$ cat src/rtl/branch_resolve_unit_if.sv
`default_nettype none
// ============================================================================
//  Module   : branch_resolve_unit_if
//  Brief    : EX-stage resolve / ID-stage prediction bundle for the BRU.
//  Revision : 1.0 - initial release
// ============================================================================
interface branch_resolve_unit_if;
    logic        Branch_i;
    logic        Predict_i;
    logic        Taken_i;
    logic [31:0] PC_i;
    logic [31:0] branch_pc_i;
    logic        ID_Branch_i;
    logic        Predict_o;
    logic        Flush_o;
    logic        Redirect_o;
    logic [31:0] redirect_pc_o;
    logic [15:0] branch_cnt_o;
    logic [15:0] mispredict_cnt_o;

    // Pipeline side drives resolve info and consumes prediction/redirect.
    modport master (
        output Branch_i, Predict_i, Taken_i, PC_i, branch_pc_i, ID_Branch_i,
        input  Predict_o, Flush_o, Redirect_o, redirect_pc_o,
               branch_cnt_o, mispredict_cnt_o
    );

    modport slave (
        input  Branch_i, Predict_i, Taken_i, PC_i, branch_pc_i, ID_Branch_i,
        output Predict_o, Flush_o, Redirect_o, redirect_pc_o,
               branch_cnt_o, mispredict_cnt_o
    );
endinterface
`default_nettype wire

$ cat src/rtl/branch_resolve_unit.sv
`default_nettype none
// ============================================================================
//  Module   : branch_resolve_unit
//  Brief    : Global 2-bit branch predictor with EX-stage resolve, flush and
//             redirect. Optional statistics counters under BRU_STATS_EN.
//  Revision : 1.0 - initial release
// ============================================================================
module branch_resolve_unit (
    input  wire logic             clk_i,
    input  wire logic             rst_i,
    branch_resolve_unit_if.slave  bus
);
    typedef enum logic [1:0] {
        SNT = 2'b00,
        WNT = 2'b01,
        WT  = 2'b10,
        ST  = 2'b11
    } state_t;

    state_t state_q, state_d;
    logic   w_resolve;
    logic   w_mispredict;

    assign w_resolve    = bus.Branch_i;
    assign w_mispredict = bus.Predict_i ^ bus.Taken_i;

    always_comb begin
        state_d = state_q;
        if (w_resolve) begin
            if (bus.Taken_i) begin
                case (state_q)
                    SNT:     state_d = WNT;
                    WNT:     state_d = WT;
                    default: state_d = ST;
                endcase
            end else begin
                case (state_q)
                    ST:      state_d = WT;
                    WT:      state_d = WNT;
                    default: state_d = SNT;
                endcase
            end
        end
    end

    always_ff @(posedge clk_i) begin
        if (rst_i) state_q <= ST;
        else       state_q <= state_d;
    end

    // Prediction uses the registered state only; same-cycle updates land next edge.
    assign bus.Predict_o     = state_q[1] & bus.ID_Branch_i;
    assign bus.Flush_o       = w_resolve & w_mispredict;
    assign bus.Redirect_o    = w_resolve & w_mispredict;
    assign bus.redirect_pc_o = (w_resolve & w_mispredict)
                             ? (bus.Taken_i ? bus.branch_pc_i : bus.PC_i + 32'd4)
                             : 32'd0;

`ifdef BRU_STATS_EN
    logic [15:0] branch_cnt_q;
    logic [15:0] mispredict_cnt_q;

    always_ff @(posedge clk_i) begin
        if (rst_i) begin
            branch_cnt_q     <= 16'd0;
            mispredict_cnt_q <= 16'd0;
        end else if (w_resolve) begin
            if (branch_cnt_q != 16'hFFFF)
                branch_cnt_q <= branch_cnt_q + 16'd1;
            if (w_mispredict && (mispredict_cnt_q != 16'hFFFF))
                mispredict_cnt_q <= mispredict_cnt_q + 16'd1;
        end
    end

    assign bus.branch_cnt_o     = branch_cnt_q;
    assign bus.mispredict_cnt_o = mispredict_cnt_q;
`else
    assign bus.branch_cnt_o     = 16'd0;
    assign bus.mispredict_cnt_o = 16'd0;
`endif

endmodule
`default_nettype wire
$ cat src/flat_wrapper.sv
// flat-port wrapper written by rule: the top's interface ports become plain ports
module branch_resolve_unit_flat 
  (clk_i, rst_i, bus_Branch_i, bus_Predict_i, bus_Taken_i, bus_PC_i, bus_branch_pc_i, bus_ID_Branch_i, bus_Predict_o, bus_Flush_o, bus_Redirect_o, bus_redirect_pc_o, bus_branch_cnt_o, bus_mispredict_cnt_o);
  branch_resolve_unit_if bus_i ();
  input  wire logic clk_i;
  input  wire logic rst_i;
  input wire logic [$bits(bus_i.Branch_i)-1:0] bus_Branch_i;
  input wire logic [$bits(bus_i.Predict_i)-1:0] bus_Predict_i;
  input wire logic [$bits(bus_i.Taken_i)-1:0] bus_Taken_i;
  input wire logic [$bits(bus_i.PC_i)-1:0] bus_PC_i;
  input wire logic [$bits(bus_i.branch_pc_i)-1:0] bus_branch_pc_i;
  input wire logic [$bits(bus_i.ID_Branch_i)-1:0] bus_ID_Branch_i;
  output wire logic [$bits(bus_i.Predict_o)-1:0] bus_Predict_o;
  output wire logic [$bits(bus_i.Flush_o)-1:0] bus_Flush_o;
  output wire logic [$bits(bus_i.Redirect_o)-1:0] bus_Redirect_o;
  output wire logic [$bits(bus_i.redirect_pc_o)-1:0] bus_redirect_pc_o;
  output wire logic [$bits(bus_i.branch_cnt_o)-1:0] bus_branch_cnt_o;
  output wire logic [$bits(bus_i.mispredict_cnt_o)-1:0] bus_mispredict_cnt_o;
  assign bus_i.Branch_i = bus_Branch_i;
  assign bus_i.Predict_i = bus_Predict_i;
  assign bus_i.Taken_i = bus_Taken_i;
  assign bus_i.PC_i = bus_PC_i;
  assign bus_i.branch_pc_i = bus_branch_pc_i;
  assign bus_i.ID_Branch_i = bus_ID_Branch_i;
  assign bus_Predict_o = bus_i.Predict_o;
  assign bus_Flush_o = bus_i.Flush_o;
  assign bus_Redirect_o = bus_i.Redirect_o;
  assign bus_redirect_pc_o = bus_i.redirect_pc_o;
  assign bus_branch_cnt_o = bus_i.branch_cnt_o;
  assign bus_mispredict_cnt_o = bus_i.mispredict_cnt_o;
  branch_resolve_unit u_core (.clk_i(clk_i), .rst_i(rst_i), .bus(bus_i));
endmodule
$ cat config.mk
export PLATFORM = asap7
export DESIGN_NAME = branch_resolve_unit_flat
export DESIGN_NICKNAME = d
export VERILOG_FILES = /design/src/rtl/branch_resolve_unit_if.sv /design/src/rtl/branch_resolve_unit.sv /design/src/flat_wrapper.sv
export SDC_FILE = /design/constraint.sdc
export NUM_CORES = 1
export LEC_CHECK = 0
export BUFFER_PORTS_ARGS = -buffer_cell BUFx4_ASAP7_75t_R
export CORE_AREA = 1 1 7.6 10.4
export CORNER = BC
export CTS_CLUSTER_SIZE = 16
export DETAILED_ROUTE_END_ITERATION = 8
export DIE_AREA = 0 0 8.6 11.4
export GPL_TIMING_DRIVEN = 0
export PLACE_DENSITY = 0.82
export SYNTH_ARGS = -nofsm -noshare
export SYNTH_HDL_FRONTEND = slang
export SYNTH_SLANG_ARGS = --single-unit
$ cat constraint.sdc
# times in ps, capacitances in fF
create_clock -name clk_i -period 165 [get_ports clk_i]
set_clock_uncertainty 15 [all_clocks]
set_input_delay 8.25 -clock clk_i [delete_from_list [all_inputs] [get_ports clk_i]]
set_output_delay 8.25 -clock clk_i [all_outputs]
set_load 2 [all_outputs]
==> PnR_summary.wiki, run 1 <==
{| class="wikitable"
! Metric !! Value
|-
| Top_reg_cell synth || DFFHQNx1
|-
| Post-synthesis cell area || 26.3 um^2
|-
| Cell taking the most area after synthesis || OA31x2
|-
| Portion of the clock cycle consumed by the worst path in the final layout || 104%
|-
| Dominant combinational cell family by area after synthesis || compound AO/OA/AOI/OAI gates
|-
| CP startpoint kind || input pin
|-
| Nets || 471
|-
| Xor and xnor area share after synthesis || 9.15%
|-
| Final global-route overflow total || 0
|-
| Total GRT Usage || 10.2%
|-
| Count leader, synth || BUFx2
|-
| Unrepaired setup endpoints after global routing || yes
|-
| Clock insertion delay at the later pin of the skew report || 24 ps
|-
| Clock tree from TritonCTS || built
|-
| M3 wire len || 455 um
|-
| Total via count after detailed routing || 2,940
|-
| DRC violation count after routing || 0
|-
| Largest register FFs || 2
|-
| Area taken by flip-flops and latches || 0.583 um^2
|-
| Number of design-rule violations left by the first detailed-router iteration || 24
|-
| Fillers || 259
|-
| Antenna cells || 0
|-
| Number of register bits inferred by synthesis || 2
|-
| Area fraction in compound gates after synthesis || 36.7%
|-
| Number of clock buffers inserted by TritonCTS || 3
|-
| CP Data Required Time || 142 ps
|-
| Wire length of the first global-routing pass || 1330 um
|-
| Max-slew violations || 0
|-
| Number of unique standard cell types used by synthesis || 29
|-
| Max-cap violation count || 0
|-
| Post-Syn Instances || 240
|-
| Buffers from clock root to sink, at most || 2
|-
| CTS root buffer || BUFx2
|-
| Share of layout cells above drive strength 1 || 72.2%
|-
| Critical Path Sink Type || primary output
|-
| Antenna violation net count after detailed routing || 0
|-
| Register clock-pin slew on the reported worst setup and hold paths || 5 ps
|-
| Syn. warnings || 1
|-
| Per-instance average area after synthesis || 0.110 um^2
|-
| Wire length on M4 || 95 um
|-
| Number of top-level pins || 137
|-
| Commonest cells post-synth || BUFx2 (43), OA21x2 (33), AND4x1 (18), OA31x2 (17), INVx1 (16)
|-
| Effective utilization at floorplan || 43.8%
|-
| Chip width || 8.60 um
|-
| P&R area growth vs syn || 80.6%
|-
| Top fanout value on the critical path || 5
|-
| Fraction of registers with async set/reset || 0%
|-
| Max IR drop VDD || 1400 uV
|-
| Vias per Instance || 6.30
|-
| Number of buffers inserted by port buffering || 102
|-
| Detail-routed net length per standard cell || 1.92 um
|-
| Wire length on M2 || 284 um
|-
| Die area || 98.0 um^2
|-
| Tmin final || 171 ps
|-
| H-tree level count || 1
|-
| Gp weighted congestion || 0.550
|-
| Area of the multi-input gates || 23.4 um^2
|-
| Total Routed Length || 895 um
|-
| Vias in the first global route || 2,786
|-
| Number of failing setup endpoints in the final timing report || 9
|-
| Max Clk Rate || 5840 MHz
|-
| Static Leak || 33.4 nW
|-
| Area share of the largest cell type after synthesis || 14.1%
|-
| Worst min-delay path category || in2reg
|-
| Outcome || finished with violations
|-
| Critical setup path kind || in2out
|-
| Worst endpoint data arrival time || 148 ps
|-
| PD cells || 8170 mW/mm^2
|-
| Flop2flop setup slack || 47 ps
|-
| Pin count of the biggest net entering global routing || 12
|-
| Post-synthesis share of cell area spent on full adders, half adders and majority gates || 0%
|-
| First-pass detailed-route iteration total || 2
|-
| Final core occ || 79.2%
|-
| Max transition margin || 87.2%
|-
| Final hold viol count || 0
|-
| Chip Height || 11.4 um
|-
| Registers with the most flip-flops || u_core.state_q x2
|-
| Area contributors post-synth || OA31x2 (14%), OA21x2 (13%), BUFx2 (12%), AND4x1 (7.0%), XOR2x2 (5.5%)
|-
| Transition at the pin with the smallest max-transition slack || 41.0 ps
|-
| Violated checks || negative setup slack
|-
| Cell total after placement || 441
|-
| Post-DP HPWL || 684 um
|-
| Fraction of the yosys area taken by sequential cells || 2.22%
|-
| Row Count || 34
|-
| Core Footprint || 60.0 um^2
|-
| Total clock sinks || 2
|-
| Top reg by flops || u_core.state_q
|-
| Setup WS post-layout || -6.36 ps
|-
| Simple-gate area share of the yosys netlist || 35.7%
|-
| Final std cells w/o fill || 467
|}
[per-stage QoR]
step | worst slack (ps) | instance area (um^2) | total power, mW | TNS [ps] | hold WS (ps)
after floorplan | 10.2 | 27.6 | 0.179 | 0 | -4.77
after global placement | -25.5 | 40.0 | 0.300 | -362 | 13.0
after detailed placement | -26.2 | 40.0 | 0.302 | -367 | 13.5
after CTS | -3.94 | 45.6 | 0.368 | -10.2 | 0.116
after global routing | -8.54 | 47.5 | 0.399 | -48.8 | 0.904
final | -6.36 | 47.5 | 0.388 | -22.1 | 0.0676
[critical path, stage by stage]
cell and delay, ps:
BUFx12f 10, AND5x2 35, BUFx6f 17, AND4x1 21, XOR2x2 25, OA21x2 16, BUFx6f 12
[path summary, 6_finish.rpt]
path	start	depth (start not counted)	end
max	bus_PC_i[6]	7	bus_redirect_pc_o[16]
min	rst_i	3	u_core.state_q[1]
max reg2reg	u_core.state_q[1]	3	u_core.state_q[0]
min reg2reg	u_core.state_q[0]	2	u_core.state_q[1]
[cell usage in the layout (no fill, tap or decap), types with 7 or more instances in the layout]
cell and n:
OA31x2 17, INVx1 16, TIELOx1 32, BUFx4 58, BUFx4f 15, AND5x2 12
AND2x2 11, NAND2x1 13, AND4x2 7, XOR2x2 9, AND4x1 14, OA211x2 9
BUFx3 18, BUFx12f 11, BUFx6f 27, AND3x1 14, OA21x2 33, BUFx2 44
[final cells by class]
cell class,count,area share [%]
sequential,2,1.23
tie,32,2.95
timing repair buffer,125,31.7
multi-input combinational,175,49.3
buffer,46,8.63
tap,68,4.18
inverter,16,1.47
clock buffer,3,0.461
[report_power, final]
group	total (mW)	internal [mW]	switching (mW)
clock	0.0339	0.0237	0.0101
sequential	0.0212	0.0200	0.00114
combinational	0.333	0.206	0.127
[repair_timing]
| item | CTS | global route |
|---|---|---|
| endpoints found under the setup margin | 30 | 28 |
| hold endpoints to repair | 2 | 0 |
| hold buffers | 1 | 0 |
| resized for setup | 88 | 31 |
| cloned | 1 | 1 |
| pin swaps | 45 | 21 |
| setup buffers | 17 | 3 |
[routing by layer]
metal	GRT usage [%]	part of all wire, %	up-vias
M1	-	-	1142
M2	19.5	32	1499
M3	22.2	51	226
M4	2.95	11	71
M5	4.32	6.7	2
M6	0	0	0
M7	0	0	-
[logic make-up after synthesis]
logic type | after synthesis
other | 1
XOR/XNOR | 15
AND/OR/NAND/NOR | 87
flip-flops | 2
AO/OA/AOI/OAI | 73
buffers and inverters | 62
No activity file was read; power rests on OpenSTA's default activity.
==> inputs of run 2 (changes only) <==
--- a/config.mk
+++ b/config.mk
@@ -5,12 +5,13 @@
 export SDC_FILE = /design/constraint.sdc
 export NUM_CORES = 1
 export LEC_CHECK = 0
+export ABC_AREA = 1
 export BUFFER_PORTS_ARGS = -buffer_cell BUFx4_ASAP7_75t_R
-export CORE_AREA = 1 1 7.6 10.4
+export CORE_AREA = 1 1 7.8 10.7
 export CORNER = BC
 export CTS_CLUSTER_SIZE = 16
 export DETAILED_ROUTE_END_ITERATION = 8
-export DIE_AREA = 0 0 8.6 11.4
+export DIE_AREA = 0 0 8.8 11.7
 export GPL_TIMING_DRIVEN = 0
 export PLACE_DENSITY = 0.82
 export SYNTH_ARGS = -nofsm -noshare
==> PnR_summary.wiki, run 2 <==
{| class="wikitable"
! Metric !! Value
|-
| Outcome || finished with violations (unchanged)
|-
| Violated checks || negative setup slack (unchanged)
|-
| Clock insertion delay at the later pin of the skew report || 25 ps (was 24 ps)
|-
| Slowest-stage cell, CP || XNOR2x2 (was AND5x2)
|-
| CP Cell Sequence || BUFx12f -> NAND2x2 -> NOR2x2 -> BUFx3 -> NAND3x1 -> XNOR2x2 -> OA21x2 -> BUFx4 (was BUFx12f -> AND5x2 -> BUFx6f -> AND4x1 -> XOR2x2 -> OA21x2 -> BUFx6f)
|-
| Final hold viol count || 0 (unchanged)
|-
| Registers with the most flip-flops || u_core.state_q x2 (unchanged)
|-
| Number of register bits inferred by synthesis || 2 (unchanged)
|-
| M3 wire len || 453 um (was 455 um)
|-
| Total Power || 0.382 mW (was 0.388 mW)
|-
| Detail-routed net length per standard cell || 1.65 um (was 1.92 um)
|-
| Final std cells w/o fill || 527 (was 467)
|-
| Wire length of the first global-routing pass || 1310 um (was 1330 um)
|-
| Number of unique standard cell types used by synthesis || 26 (was 29)
|-
| Flop2flop setup slack || 58 ps (was 47 ps)
|-
| Post-DP HPWL || 722 um (was 684 um)
|-
| Worst path top cell family by delay || buffers and inverters (was simple AND/OR/NAND/NOR gates)
|-
| Top fanout value on the critical path || 5 (unchanged)
|-
| Antenna violation net count after detailed routing || 0 (unchanged)
|-
| Largest stage delay on the critical path || 28 ps (was 35 ps)
|-
| H-tree level count || 1 (unchanged)
|-
| Syn. warnings || 1 (unchanged)
|-
| Number of cells on the worst hold path || 4 (was 3)
|-
| Worst path buffer plus inverter count || 3 (unchanged)
|-
| Total Routed Length || 869 um (was 895 um)
|-
| Wire length on M4 || 88 um (was 95 um)
|-
| Nets || 529 (was 471)
|-
| Count leader, synth || NAND2x1 (was BUFx2)
|-
| Highest routed layer || M5
|-
| Cell total after placement || 497 (was 441)
|-
| First-pass detailed-route iteration total || 2 (unchanged)
|-
| Commonest cells post-synth || NAND2x1 (54), BUFx2 (39), NOR2x1 (35), OA21x2 (32), INVx1 (29) (was BUFx2 (43), OA21x2 (33), AND4x1 (18), OA31x2 (17), INVx1 (16))
|-
| Total GRT Usage || 9.83% (was 10.2%)
|-
| Area contributors post-synth || NAND2x1 (16%), OA21x2 (11%), NOR2x1 (11%), BUFx2 (9.9%), OAI21x1 (7.3%) (was OA31x2 (14%), OA21x2 (13%), BUFx2 (12%), AND4x1 (7.0%), XOR2x2 (5.5%))
|-
| Critical Path Sink Type || primary output (unchanged)
|-
| Number of cells on the worst reg-to-reg path || 3 (unchanged)
|-
| Final global-route overflow total || 0 (unchanged)
|-
| PD cells || 7910 mW/mm^2 (was 8170 mW/mm^2)
|-
| Most common library cell in the layout ignoring fill and taps || BUFx4 (unchanged)
|-
| Top_reg_cell synth || DFFHQNx1 (unchanged)
|-
| Max transition margin || 86.7% (was 87.2%)
|-
| Gp weighted congestion || 0.545 (was 0.550)
|-
| Number of design-rule violations left by the first detailed-router iteration || 25 (was 24)
|-
| Number of top-level pins || 137 (unchanged)
|-
| Worst endpoint data arrival time || 151 ps (was 148 ps)
|-
| Antenna cells || 0 (unchanged)
|-
| Chip Height || 11.7 um (was 11.4 um)
|-
| Number of buffers inserted by port buffering || 103 (was 102)
|-
| Tmin final || 175 ps (was 171 ps)
|-
| Fraction of the yosys area taken by sequential cells || 2.02% (was 2.22%)
|-
| Chip width || 8.80 um (was 8.60 um)
|-
| Largest register FFs || 2 (unchanged)
|-
| Row Count || 35 (was 34)
|-
| Vias per Instance || 5.65 (was 6.30)
|-
| Fraction of registers with async set/reset || 0% (unchanged)
|-
| Die area || 103 um^2 (was 98.0 um^2)
|-
| Max IR drop VDD || 1750 uV (was 1400 uV)
|-
| Vias in the first global route || 2,966 (was 2,786)
|-
| DRC violation count after routing || 0 (unchanged)
|-
| CP startpoint kind || input pin (unchanged)
|-
| Per-instance average area after synthesis || 0.0984 um^2 (was 0.110 um^2)
|-
| Total cell area at the placement stage || 42.7 um^2 (was 40.0 um^2)
|-
| Commonest cells after routing, fill and taps aside || BUFx4 (74), BUFx2 (45), NAND2x1 (34) (was BUFx4 (58), BUFx2 (44), OA21x2 (33))
|-
| Transition at the pin with the smallest max-transition slack || 42.5 ps (was 41.0 ps)
|-
| Setup WS post-layout || -9.54 ps (was -6.36 ps)
|-
| Buffers from clock root to sink, at most || 2 (unchanged)
|-
| Max-slew violations || 0 (unchanged)
|-
| P&R area growth vs syn || 67.6% (was 80.6%)
|-
| Static Leak || 33.8 nW (was 33.4 nW)
|-
| Top reg by flops || u_core.state_q (unchanged)
|-
| Setup TNS || -94.3 ps (was -22.1 ps)
|-
| CTS root buffer || BUFx2 (unchanged)
|-
| Post-Syn Instances || 293 (was 240)
|-
| Worst min-delay path category || in2reg (unchanged)
|-
| Max Clk Rate || 5730 MHz (was 5840 MHz)
|-
| Wire length on M2 || 256 um (was 284 um)
|-
| Total via count after detailed routing || 2,978 (was 2,940)
|-
| Final core occ || 75.7% (was 79.2%)
|-
| Critical setup path kind || in2out (unchanged)
|-
| Number of failing setup endpoints in the final timing report || 19 (was 9)
|-
| Final instance area || 48.3 um^2 (was 47.5 um^2)
|-
| Clock tree from TritonCTS || built (unchanged)
|-
| Number of clock buffers inserted by TritonCTS || 3 (unchanged)
|-
| Area share of the largest cell type after synthesis || 16.4% (was 14.1%)
|-
| Register clock-pin slew on the reported worst setup and hold paths || 6 ps (was 5 ps)
|-
| Core Footprint || 63.8 um^2 (was 60.0 um^2)
|-
| Effective utilization at floorplan || 45.2% (was 43.8%)
|-
| Max-cap violation count || 0 (unchanged)
|-
| CP Data Required Time || 142 ps (about the same)
|-
| Unrepaired setup endpoints after global routing || yes (unchanged)
|-
| Portion of the clock cycle consumed by the worst path in the final layout || 106% (was 104%)
|-
| Total number of cells along the worst setup path || 8 (was 7)
|-
| Share of layout cells above drive strength 1 || 61.5% (was 72.2%)
|-
| Cell taking the most area after synthesis || NAND2x1 (was OA31x2)
|-
| Post-synthesis cell area || 28.8 um^2 (was 26.3 um^2)
|-
| Pin count of the biggest net entering global routing || 12 (unchanged)
|-
| Total clock sinks || 2 (unchanged)
|}
run 2: cell types whose count changed after synthesis, moves of 6 or more:
cell / previous run / this run
AOI21x1: 6 / 15
INVx1: 16 / 29
OA211x2: 9 / 1
OAI21x1: 1 / 18
NAND2x1: 14 / 54
AND4x1: 18 / 1
AND3x1: 15 / 1
NAND3x1: 3 / 9
AND5x1: 8 / 0
OA31x2: 17 / 0
NOR2x1: 2 / 35
run 2: layout make-up:
cell class | count | area [um^2]
multi-input cells | 216 | 24.8
fillers | 337 | 15.5
repair buffers | 131 | 14.0
plain buffers | 43 | 3.79
well taps | 70 | 2.04
inverters | 30 | 1.41
tie cells | 32 | 1.40
flip-flops and latches | 2 | 0.583
clock buffers | 3 | 0.219
run 2: what timing repair did:
action / 4_1_cts / 5_1_grt
endpoints found under the hold margin: 2 / 2
setup endpoints to repair: 25 / 27
resized for setup: 46 / 34
pin swaps: 33 / 23
gates cloned: 0 / 2
setup buffers: 16 / 7
hold buffers: 2 / 1
run 2: per-layer routing:
metal,track usage (%),vias up
M1,-,1193
M2,17.2,1501
M3,22.0,211
M4,3.89,73
M5,4.44,0
M6,0,0
M7,0,-
run 2: worst min-delay path: stages:
cell and delay (ps):
BUFx4f 11, INVx1 4, AO21x1 13, AO21x1 13
run 2: logic make-up after synthesis:
family | Yosys count | synth area share (%)
and+or+nand+nor | 119 | 40.2
AOI/OAI and AO/OA | 75 | 28.0
buffers and inverters | 74 | 17.5
xor gates and xnor gates | 21 | 11.7
DFF | 2 | 2.02
adders and majority gates | 1 | 0.455
other | 1 | 0.152
run 2: per-stage QoR:
stage | setup WS, ps | hold slack, ps
finish | -9.54 | 0.197
global route | -13.2 | 0.546
CTS | -10.8 | 1.09
detailed placement | -28.3 | 15.9
global placement | -27.6 | 15.7
floorplan | 18.2 | -3.79
run 2: final timing paths:
check                     from                    end
min reg2reg  u_core.state_q[1]      u_core.state_q[1]
max reg2reg  u_core.state_q[1]      u_core.state_q[1]
max                bus_PC_i[2]  bus_redirect_pc_o[14]
min               bus_Branch_i      u_core.state_q[0]
run 2: where the power goes:
group	internal [mW]	leakage, nW	switching [mW]
Sequential	0.0197	0.263	0.000672
Clock	0.0237	0.130	0.0110
Combinational	0.184	33.4	0.144
